`src/rtl/fft_pkg.sv`:
```
// Shared constants and sample types for the 32-point MDC FFT datapath.
// Samples are signed two's complement per re/im component.
package fft_pkg;
  localparam int DW          = 9;
  localparam int N           = 32;
  localparam int FRAME_PAIRS = N / 2;
  localparam int CNT_W       = $clog2(FRAME_PAIRS);

  typedef logic signed [DW-1:0] sample_t;

  typedef struct packed {
    sample_t re;
    sample_t im;
  } cplx_t;
endpackage

```
`src/rtl/bfly2_scale.sv`:
```
// Scaled radix-2 butterfly: sum=(a+b)>>>1, diff=(a-b)>>>1 per component.
// Combinational, no backpressure; the one-bit growth is absorbed by the floor shift.
import fft_pkg::*;

module bfly2_scale (
  input  cplx_t a,
  input  cplx_t b,
  output cplx_t sum,
  output cplx_t diff
);
  logic signed [DW:0] s_re, s_im, d_re, d_im;

  assign s_re = (DW+1)'(a.re) + (DW+1)'(b.re);
  assign s_im = (DW+1)'(a.im) + (DW+1)'(b.im);
  assign d_re = (DW+1)'(a.re) - (DW+1)'(b.re);
  assign d_im = (DW+1)'(a.im) - (DW+1)'(b.im);

  assign sum.re  = sample_t'(s_re >>> 1);
  assign sum.im  = sample_t'(s_im >>> 1);
  assign diff.re = sample_t'(d_re >>> 1);
  assign diff.im = sample_t'(d_im >>> 1);
endmodule

```
`src/rtl/mdc_stage5.sv`:
```
// Last MDC FFT stage: distance-1 W^0 butterflies on both lanes, serialised one pair/cycle.
// Latency 2 cycles first input to first output; no backpressure, frames are accepted unconditionally.
import fft_pkg::*;

module mdc_stage5 (
  input  logic    clk,
  input  logic    rst_n,
  input  logic    valid_in,
  input  sample_t state4_outUp_re,
  input  sample_t state4_outUp_im,
  input  sample_t state4_outL_re,
  input  sample_t state4_outL_im,
  output logic    valid_ping_pong_in,
  output sample_t state5_outUp_re,
  output sample_t state5_outUp_im,
  output sample_t state5_outL_re,
  output sample_t state5_outL_im
);
  typedef enum logic {S_IDLE, S_RUN} state_t;

  localparam logic [CNT_W-1:0] LAST_CNT = CNT_W'(FRAME_PAIRS - 1);

  state_t           state_q, state_d;
  logic [CNT_W-1:0] cnt_q, cnt_d;
  logic             start, active, odd;

  cplx_t u_in, l_in, u_hold, l_hold;
  cplx_t u_sum, u_diff, l_sum, l_diff;
  cplx_t skid_sum, skid_diff, out_up, out_l;
  logic  skid_vld, pp_q;

  assign u_in = '{re: state4_outUp_re, im: state4_outUp_im};
  assign l_in = '{re: state4_outL_re,  im: state4_outL_im};

  // cnt_q holds the index of the pair seen in the previous cycle; the current pair is cnt_q+1.
  always_comb begin
    state_d = state_q;
    cnt_d   = cnt_q;
    start   = 1'b0;
    active  = 1'b0;
    odd     = 1'b0;
    case (state_q)
      S_IDLE: begin
        if (valid_in) begin
          start   = 1'b1;
          active  = 1'b1;
          state_d = S_RUN;
          cnt_d   = '0;
        end
      end
      S_RUN: begin
        if (cnt_q == LAST_CNT) begin
          cnt_d = '0;
          if (valid_in) begin
            start  = 1'b1;
            active = 1'b1;
          end else begin
            state_d = S_IDLE;
          end
        end else begin
          active = 1'b1;
          odd    = ~cnt_q[0];
          cnt_d  = cnt_q + 1'b1;
        end
      end
      default: state_d = S_IDLE;
    endcase
  end

  bfly2_scale u_bfly_up (.a(u_hold), .b(u_in), .sum(u_sum), .diff(u_diff));
  bfly2_scale u_bfly_l  (.a(l_hold), .b(l_in), .sum(l_sum), .diff(l_diff));

  always_ff @(posedge clk) begin
    if (!rst_n) begin
      state_q   <= S_IDLE;
      cnt_q     <= '0;
      u_hold    <= '0;
      l_hold    <= '0;
      skid_sum  <= '0;
      skid_diff <= '0;
      skid_vld  <= 1'b0;
      out_up    <= '0;
      out_l     <= '0;
      pp_q      <= 1'b0;
    end else begin
      state_q  <= state_d;
      cnt_q    <= cnt_d;
      pp_q     <= start;
      skid_vld <= active && odd;
      if (active && !odd) begin
        u_hold <= u_in;
        l_hold <= l_in;
      end
      // Odd pairs emit the U butterfly now and park the L butterfly for the next cycle.
      if (active && odd) begin
        out_up    <= u_sum;
        out_l     <= u_diff;
        skid_sum  <= l_sum;
        skid_diff <= l_diff;
      end else if (skid_vld) begin
        out_up <= skid_sum;
        out_l  <= skid_diff;
      end else begin
        out_up <= '0;
        out_l  <= '0;
      end
    end
  end

  assign valid_ping_pong_in = pp_q;
  assign state5_outUp_re    = out_up.re;
  assign state5_outUp_im    = out_up.im;
  assign state5_outL_re     = out_l.re;
  assign state5_outL_im     = out_l.im;
endmodule

```
`config.mk`:
```
export PLATFORM = ihp-sg13g2
export DESIGN_NAME = mdc_stage5
export DESIGN_NICKNAME = d
export VERILOG_FILES = /design/src/rtl/fft_pkg.sv /design/src/rtl/bfly2_scale.sv /design/src/rtl/mdc_stage5.sv
export SDC_FILE = /design/constraint.sdc
export NUM_CORES = 1
export LEC_CHECK = 0
export ABC_AREA = 1
export BUFFER_PORTS_ARGS = -buffer_cell sg13g2_buf_2
export CAP_MARGIN = 25
export CELL_PAD_IN_SITES_DETAIL_PLACEMENT = 2
export CELL_PAD_IN_SITES_GLOBAL_PLACEMENT = 2
export CORE_MARGIN = 25
export CORE_UTILIZATION = 42
export CTS_BUF_LIST = sg13g2_buf_8
export DETAILED_ROUTE_END_ITERATION = 6
export PLACE_DENSITY = 0.94
export SYNTH_ARGS = -nofsm -noshare
export SYNTH_HDL_FRONTEND = slang
export SYNTH_SLANG_ARGS = --single-unit
```
`constraint.sdc`:
```
create_clock -name clk -period 2.5 [get_ports clk]
set_input_delay 0.125 -clock clk [delete_from_list [all_inputs] [get_ports clk]]
set_output_delay 0.125 -clock clk [all_outputs]
set_load 0.01 [all_outputs]
```
* After elaboration in Yosys (flattened, before gate mapping) *
Index checks and enable logic that the tools add are counted.

operators by class
  muxes and demuxes = 14
  reduce and logical (&&, ||, !) cells = 3
  multiply operators = 0
  bitwise gates (word level) = 2
  magnitude comparators = 0
  equal/unequal tests = 2
  div/mod/pow operators = 0
  $add $sub $neg = 9
  shift-type cells = 0

operators with widths
  operator                                                       count
  18-bit 2-to-1 mux                                              4
  9-bit by 9-bit adder with 10-bit output                        4
  9-bit by 9-bit subtractor with 10-bit output                   4
  4-bit 2-to-1 mux                                               2
  4-bit case mux with 2 select lines                             1
  1-bit 2-to-1 mux                                               5
  4-bit by 1-bit adder with 4-bit output, second input constant  1
  4-bit equality test, second input constant                     1
  1-bit case mux with 2 select lines                             2
  1-bit logical AND                                              2
  2-bit inequality test, second input constant                   1
  1-bit NOT                                                      2
  1-bit zero test                                                1

storage, ports and cells
  RAM bits = 0
  memories kept = 0
  latch bits = 0
  word-level logic and storage cells = 46
  register bits = 115
  output and inout bits = 37
  ROM bits = 0

* Logic depth before layout (Yosys ltp) *
Gate-level depths: netlist of the first run.

  word-level depth = 5
  depth in mapped cells = 19
  gate-level depth less buffers = 19

* Hierarchy *
From an unflattened synthesis of the first run, not the netlist that was laid out.

second synthesis, totals
  cells, all modules = 875
  area total of the unflattened synthesis = 12646.3 µm²

by module, submodules not included
  module       instances  seq. area each (µm²)  area an instance (µm²)  cells an instance
  mdc_stage5   1          5633.7                9228.0                  539
  bfly2_scale  2          0.0                   1709.2                  168

* Worst setup path after synthesis of the first run *
No wires, ideal clock.

  path kind = register to register
  from = reg l_hold[10] in the netlist's numbering
  to = reg skid_sum[16] in the netlist's numbering
  library setup time = 121 ps
  slack = 1152 ps
  period minus slack after synthesis = 1348 ps
  buffers on the path = 0
  required time = 2379 ps
  arrival = 1227 ps
  cell stages (with the launch flop) = 19
  cell sequence = dfrbpq_1 xor2_1 nand2b_2 o21ai_1 nand2_2 nand2_2 nand2_2 nand2_2 nand2_2 nand2_2 nand2_2 nand2_2 nand2_2 nand2_2 nand2_2 nand3_1 nand2_2 nor2_2 nor2_2

between the ends
  word-level cells in the longest chain between the ends = 1

ends and longest elaborated chain
  what                                     line               source
  start: declaration                       mdc_stage5.sv:27   cplx_t u_in, l_in, u_hold, l_hold;
  start signal: assignment                 mdc_stage5.sv:92   l_hold <= l_in;
  9-bit by 9-bit adder with 10-bit output  bfly2_scale.sv:13  assign s_re = (DW+1)'(a.re) + (DW+1)'(b.re);
  end signal: assignment                   mdc_stage5.sv:98   skid_sum <= l_sum;
  end: declaration                         mdc_stage5.sv:29   cplx_t skid_sum, skid_diff, out_up, out_l;

Every way passes these cells.
A chain may end at the register's enable or synchronous reset.

* Worst setup path after layout of the first run *
  from = reg u_hold[9] in the netlist's numbering
  to = reg out_l (netlist bit state5_outL_re[7])

between the ends
  word-level cells in the longest chain between the ends = 2

ends and longest elaborated chain
  what                                          line               source
  start: declaration                            mdc_stage5.sv:27
  start signal: assignment                      mdc_stage5.sv:91   u_hold <= u_in;
  9-bit by 9-bit subtractor with 10-bit output  bfly2_scale.sv:15  assign d_re = (DW+1)'(a.re) - (DW+1)'(b.re);
  18-bit 2-to-1 mux                             mdc_stage5.sv:95   if (active && odd) begin
  end signal: assignment                        mdc_stage5.sv:97   out_l <= u_diff;
  end signal: assignment                        mdc_stage5.sv:102  out_l <= skid_diff;
  end: declaration                              mdc_stage5.sv:29

Every way passes these cells.

==> impl_metrics.tcl, run 1 <==
set metrics [dict create \
    period_minus_slack_ns 1.856 \
    grt_max_degree 17 \
    first_iter_violations 299 \
    dieArea_um2 46590 \
    path_class "register to register" \
    num_vias 6417 \
    hold_violations 0 \
    power_w 0.005627 \
    status "finished, violations left" \
    cp-end-kind "register" \
    cts_tree "built" \
    antenna_found_initial 0 \
    n_antenna_cell 0 \
    violations "max-fanout violations" \
    cts.clk_slew.worst_paths_ns 0.02 \
    critical_path_required_ns 2.67 \
    viasPerCell 5.997 \
    rows 43 \
    cts_buffer_depth 3 \
    pwr-share-comb 0.124 \
    grt_pass1_vias 6898 \
    r2r_end "state5_outL_re[7]$_SDFF_PN0_" \
    crit_chain "nor2_2 -> o21ai_1 -> nand2_2 -> nand2_1 -> nand2_1 -> nand2_1 -> nand2_2 -> nand2_1 -> nand2_1 -> nand2_1 -> nand2_2 -> nand2_1 -> nand2_2 -> nand2_1 -> nand2_1 -> nand2_1 -> nand2_1 -> a21oi_1" \
    yosysUniqueCellTypes 22 \
    fmax_mhz 538.8 \
    dpl.hpwl_um 21280 \
    hold_path.class "input pin to register" \
    fin_nets 1098 \
    tns_ns 0 \
    metal2Wirelength_um 19900 \
    cts_buffers 49 \
    final_cell_count_no_fill 1070 \
    power_frac_seq 0.489 \
    clock-sinks 115 \
    nFillCells 1743 \
    wl_metal4_um 1080 \
    whs_path_depth 3 \
    p_switching_w 0.001276 \
    post_cts_resized 0 \
    syn_area_per_cell_um2 14.28 \
    syn_inst 809 \
    tightestPinTransition_ns 0.3025 \
    synth_seq_cells 115 \
    ff2ff_path_depth 18 \
    drv_fanout 1 \
    grt_setup_unrepaired "no" \
    drive_above_1_share 0.1850 \
    area_growth_pct 24.23 \
    wl_um 34620 \
    dpl.cell_count 1008 \
    grtUsageTotal 0.09999 \
    p_per_area_nw_per_um2 392.1 \
    layout_common_cells "nand2_1 (143), dfrbpq_1 (115), tiehi (115), inv_1 (109), o21ai_1 (100)" \
    switching_share 0.2268 \
    yosysSeqAreaShare 0.4877 \
    power.leakage_nw 835.7 \
    path_buf_inv 0 \
    drv_cap 0 \
    ctsHoldBuffers 0 \
    cp_top_family "simple AND/OR/NAND/NOR gates" \
    critPathArrivalTime_ns 2.02 \
    layout_commonest_cell "nand2_1" \
    drc 0 \
    wl_per_cell_um 32.36 \
    holdCritStartpoint "valid_in" \
    grt-ovfl-total 0 \
    wl_metal3_um 13640 \
    clock_latency_ns 0.31 \
    gp_congestion 0.4777 \
    fp.dieH_um 215.8 \
    post-cts-setup-buffers 0 \
    crit_path_start_kind "register" \
    final_util 0.5347 \
    netlist_area_um2 11550 \
    core_um2 26840 \
    reg2reg_slack_ns 0.64 \
    grt_pass1_wl_um 52120 \
    io_pins 76 \
    critPathMostFrequentCell "nand2_1" \
    start_util 0.4304 \
    clk_root_buffer_cell "buf_8" \
    p_int_w 0.004350 \
    ir_drop_uv 9911 \
    critPathMaxStageDelay_ns 0.21 \
    yosys_warnings 1 \
    die_w_um 215.8 \
    slew_viol_final 0 \
    finalSetupViolCount 0 \
    pwr-share-clk 0.387 \
    tap_cells 0 \
    ant_nets 0 \
    finalClockSkew_ns 0.008094 \
    crit_slowest_cell "dfrbpq_1" \
    dr.pass1.iters 4 \
    worstReg2RegStart "u_hold[9]$_SDFFE_PN0P_" \
    h-tree-depth 5 \
    hold_end "valid_ping_pong_in$_SDFF_PN0_" \
    crit_path_max_fanout 3 \
    fin_crit_sh 0.7424 \
    io_buffers 75 \
    slew_headroom 0.8794 \
]
-- tightest hold or removal path: stages --
cell    delay (ns)
buf_2         0.07
inv_1         0.05
nor3_1        0.05
-- synth_stat cells --
master / number / area [µm²]
dfrbpq_1: 115 / 5634
nand2b_1: 32 / 290.3
buf_2: 5 / 45.36
nor2_1: 40 / 290.3
and2_1: 1 / 9.072
a21o_1: 3 / 38.10
a21oi_1: 63 / 571.5
inv_1: 96 / 522.5
xnor2_1: 16 / 232.2
nor3_1: 4 / 36.29
nand2b_2: 2 / 29.03
nand2_2: 64 / 696.7
nor2b_2: 2 / 25.40
nand3_1: 69 / 626.0
buf_1: 23 / 166.9
a22oi_1: 7 / 75.94
xor2_1: 17 / 246.8
nor2_2: 5 / 54.43
o21ai_1: 100 / 907.2
tiehi: 1 / 7.258
nor2b_1: 1 / 9.072
nand2_1: 143 / 1038
-- per-stage QoR --
step           area [µm²]  hold WS (ns)  setup slack [ns]
2_1_floorplan       12380        0.2268             1.152
3_3_place_gp        13130        0.2798            0.8828
3_5_place_dp        13130        0.2861            0.7869
4_1_cts             14350       0.01625            0.6468
5_1_grt             14350       0.02418            0.4419
6_report            14350       0.03808            0.6441
-- kinds of logic after synthesis --
group / after synthesis / synth area share
xor gates and xnor gates: 33 / 0.04146
DFF: 115 / 0.4877
other: 1 / 0.0006283
AOI/OAI and AO/OA: 173 / 0.1379
and+or+nand+nor: 363 / 0.2687
buffers and inverters: 124 / 0.06361
-- power groups by stage --
stage	clock (W)	combinational [W]	sequential, W
floorplan	0	0.000421	0.00275
global placement	0	0.000592	0.00276
detailed placement	0	0.000620	0.00276
CTS	0.00218	0.000684	0.00275
global route	0.00228	0.000767	0.00276
finish	0.00218	0.000699	0.00275
-- worst max path at each step --
stage | start | to | slack, ns | cells after the start
4_1_cts | u_hold[9]$_SDFFE_PN0P_ | state5_outL_re[7]$_SDFF_PN0_ | 0.65 | 18
3_5_place_dp | cnt_q[0]$_SDFFE_PN0P_ | l_hold[1]$_SDFFE_PN0P_ | 0.79 | 10
3_3_place_gp | state4_outUp_re[0] | state5_outL_re[7]$_SDFF_PN0_ | 0.88 | 20
5_1_grt | u_hold[9]$_SDFFE_PN0P_ | state5_outL_re[7]$_SDFF_PN0_ | 0.44 | 18
2_1_floorplan | l_hold[10]$_SDFFE_PN0P_ | skid_sum[16]$_SDFFE_PN0P_ | 1.15 | 18
6_report | u_hold[9]$_SDFFE_PN0P_ | state5_outL_re[7]$_SDFF_PN0_ | 0.64 | 18
-- sequential cells by signal, summed over array words and instances, names as in the netlist, 4 cells and up --
register	cells
state5_outL_re	9
skid_diff	18
skid_sum	18
state5_outL_im	9
cnt_q	4
state5_outUp_re	9
state5_outUp_im	9
l_hold	18
u_hold	18
-- per-layer routing --
| metal | global-route usage | vias to the layer above | part of all wire |
|---|---|---|---|
| Metal4 | 0.002209 | 0 | 0.031 |
| Metal3 | 0.1402 | 163 | 0.39 |
| Metal1 | - | 3090 | - |
| Metal5 | 0 | - | 0 |
| Metal2 | 0.2727 | 3164 | 0.57 |
-- layout make-up --
type                            count  area [µm²]  share of cell area
Clock buffer                       49        1156             0.08053
Inverter                           96       522.5             0.03641
Sequential cell                   115        5634              0.3925
Timing Repair Buffer              113       958.0             0.06675
Tie cell                          115       834.6             0.05815
Clock inverter                     13       70.76            0.004930
Multi-Input combinational cell    569        5176              0.3607
Power figures use the tool's default switching activity.
==> inputs of run 2 (changes only) <==
CORE_UTILIZATION = 39   (was 42)
PLACE_DENSITY = 0.88   (was 0.94)
clock period = 1.85 ns   (was 2.5 ns; I/O delays follow)
==> run 2 against run 1 <==
  * The run still ends with max-fanout violations unresolved
  * Non-clock buffer count is 6 higher
  * Largest cell class unchanged
  * Critical path depth shrank 1
  * Sequential share of layout area shrank 0.26 points
  * Clock power grew 33%
  * Final cell count up 0.56%
  * Highest routed layer is now Metal5
  * Total power grew 33%
  * Utilization fell by 3.9 points
==> impl_metrics.tcl, run 2 (same netlist as run 1, synthesis figures left out) <==
set metrics [dict create \
    status "finished, violations left" \
    cts.clk_slew.worst_paths_ns 0.02 \
    io_pins 76 \
    clock-sinks 115 \
    clk_root_buffer_cell "buf_8" \
    cp_top_family "simple AND/OR/NAND/NOR gates" \
    drv_fanout 1 \
    cts_tree "built" \
    dr.pass1.iters 6 \
    final_util 0.4956 \
    viasPerCell 5.354 \
    period_minus_slack_ns 1.648 \
    layout_commonest_cell "nand2_1" \
    area_growth_pct 25.05 \
    rows 45 \
    io_buffers 75 \
    core_um2 29150 \
    p_int_w 0.005887 \
    pwr-share-clk 0.387 \
    tns_ns 0 \
    cp-end-kind "register" \
    grt-ovfl-total 0 \
    fmax_mhz 606.7 \
    wl_per_cell_um 26.05 \
    drive_above_1_share 0.1859 \
    critPathMaxStageDelay_ns 0.23 \
    h-tree-depth 5 \
    grt_pass1_wl_um 43160 \
    ant_nets 0 \
    power.leakage_nw 968.3 \
    drc 0 \
    grt_pass1_vias 6355 \
    hold_violations 0 \
    dieArea_um2 49330 \
    fin_nets 1104 \
    drv_cap 0 \
    power_w 0.007475 \
    final_cell_count_no_fill 1076 \
    slew_headroom 0.8598 \
    power_frac_seq 0.497 \
    crit_path_start_kind "register" \
    finalClockSkew_ns 0.007393 \
    path_class "register to register" \
    switching_share 0.2123 \
    crit_chain "xnor2_1 -> nor2_1 -> o21ai_1 -> nand2_1 -> nand2_2 -> nand2_2 -> nand2_2 -> nand2_2 -> nand2_2 -> nand2_2 -> nand2_2 -> nand2_1 -> nand2_1 -> nand3_1 -> nand2_1 -> nand2_1 -> nand2_1" \
    ir_drop_uv 11150 \
    hold_path.class "input pin to register" \
    finalSetupViolCount 0 \
    die_w_um 222.1 \
    critPathMostFrequentCell "nand2_2" \
    wl_um 28030 \
    tightestPinTransition_ns 0.3516 \
    cts_buffers 49 \
    critPathArrivalTime_ns 1.83 \
    dpl.hpwl_um 21310 \
    dpl.cell_count 1012 \
    fp.dieH_um 222.1 \
    slew_viol_final 0 \
    post-cts-setup-buffers 0 \
    antenna_found_initial 0 \
    first_iter_violations 233 \
    start_util 0.3963 \
    layout_common_cells "nand2_1 (143), dfrbpq_1 (115), tiehi (115), inv_1 (109), o21ai_1 (100)" \
    nFillCells 1954 \
    n_antenna_cell 0 \
    grt_setup_unrepaired "no" \
    crit_path_max_fanout 5 \
    violations "max-fanout violations" \
    p_per_area_nw_per_um2 517.4 \
    cts_buffer_depth 3 \
    p_switching_w 0.001587 \
    crit_slowest_cell "dfrbpq_1" \
    fin_crit_sh 0.8909 \
    grtUsageTotal 0.07733 \
    critical_path_required_ns 2.03 \
    path_buf_inv 0 \
    num_vias 5761 \
    grt_max_degree 17 \
    gp_congestion 0.5159 \
    clock_latency_ns 0.31 \
    pwr-share-comb 0.116 \
    tap_cells 0 \
]
[run 2: changes by cell type in the layout (fill, tap and decap cells not counted), sizes merged]
cell	previous run	this run
buf	162	166
dlygate4sd3	0	2
[run 2: power by group through the flow]
stage	combinational (W)	sequential [W]	clock [W]
6_report	0.000869	0.00371	0.00289
5_1_grt	0.000978	0.00373	0.00305
4_1_cts	0.000867	0.00371	0.00292
3_5_place_dp	0.000843	0.00373	0
3_3_place_gp	0.000812	0.00373	0
2_1_floorplan	0.000568	0.00372	0
[run 2: worst paths after layout]
kind / cells past startpoint / startpoint / to / slack [ns]
hold / removal: 3 / state4_outL_re[3] / l_hold[12]$_SDFFE_PN0P_ / 0.02
hold reg to reg: 2 / skid_diff[4]$_SDFFE_PN0P_ / skid_diff[4]$_SDFFE_PN0P_ / 0.30
setup / recovery: 17 / u_hold[1]$_SDFFE_PN0P_ / state5_outUp_im[7]$_SDFF_PN0_ / 0.20
setup reg to reg: 17 / u_hold[1]$_SDFFE_PN0P_ / state5_outUp_im[7]$_SDFF_PN0_ / 0.20
[run 2: worst min-delay path, cell delays in order]
cell and delay [ns]:
buf_2 0.07, o21ai_1 0.09, a21oi_1 0.03
[run 2: stage by stage]
step	cell area [µm²]	worst slack, ns	hold WS [ns]
3_5_place_dp	13190	0.2435	0.2940
6_report	14450	0.2018	0.02111
3_3_place_gp	13190	0.3172	0.2813
4_1_cts	14450	0.2205	0.003855
2_1_floorplan	12380	0.5022	0.1943
5_1_grt	14450	0.05165	0.004575
[run 2: layout make-up]
class,count,area [µm²],area share
clock buffer,49,1156,0.08000
clock inverter,13,70.76,0.004898
inverter,96,522.5,0.03617
multi-input combinational,569,5176,0.3583
sequential,115,5634,0.3900
tie,115,834.6,0.05777
timing repair buffer,119,1052,0.07285
[run 2: layer usage]
metal   vias up  routed length [µm]  global-route usage
Metal5        -                  10                   0
Metal4        4                 254           0.0009934
Metal3       61               11680              0.1181
Metal2     2591               16080              0.1990
Metal1     3105                   -                   -
[run 2: what timing repair did]
item / CTS / global route
gates resized for setup: 0 / 0
hold buffers: 2 / 0
endpoints found under the hold margin: 2 / 0
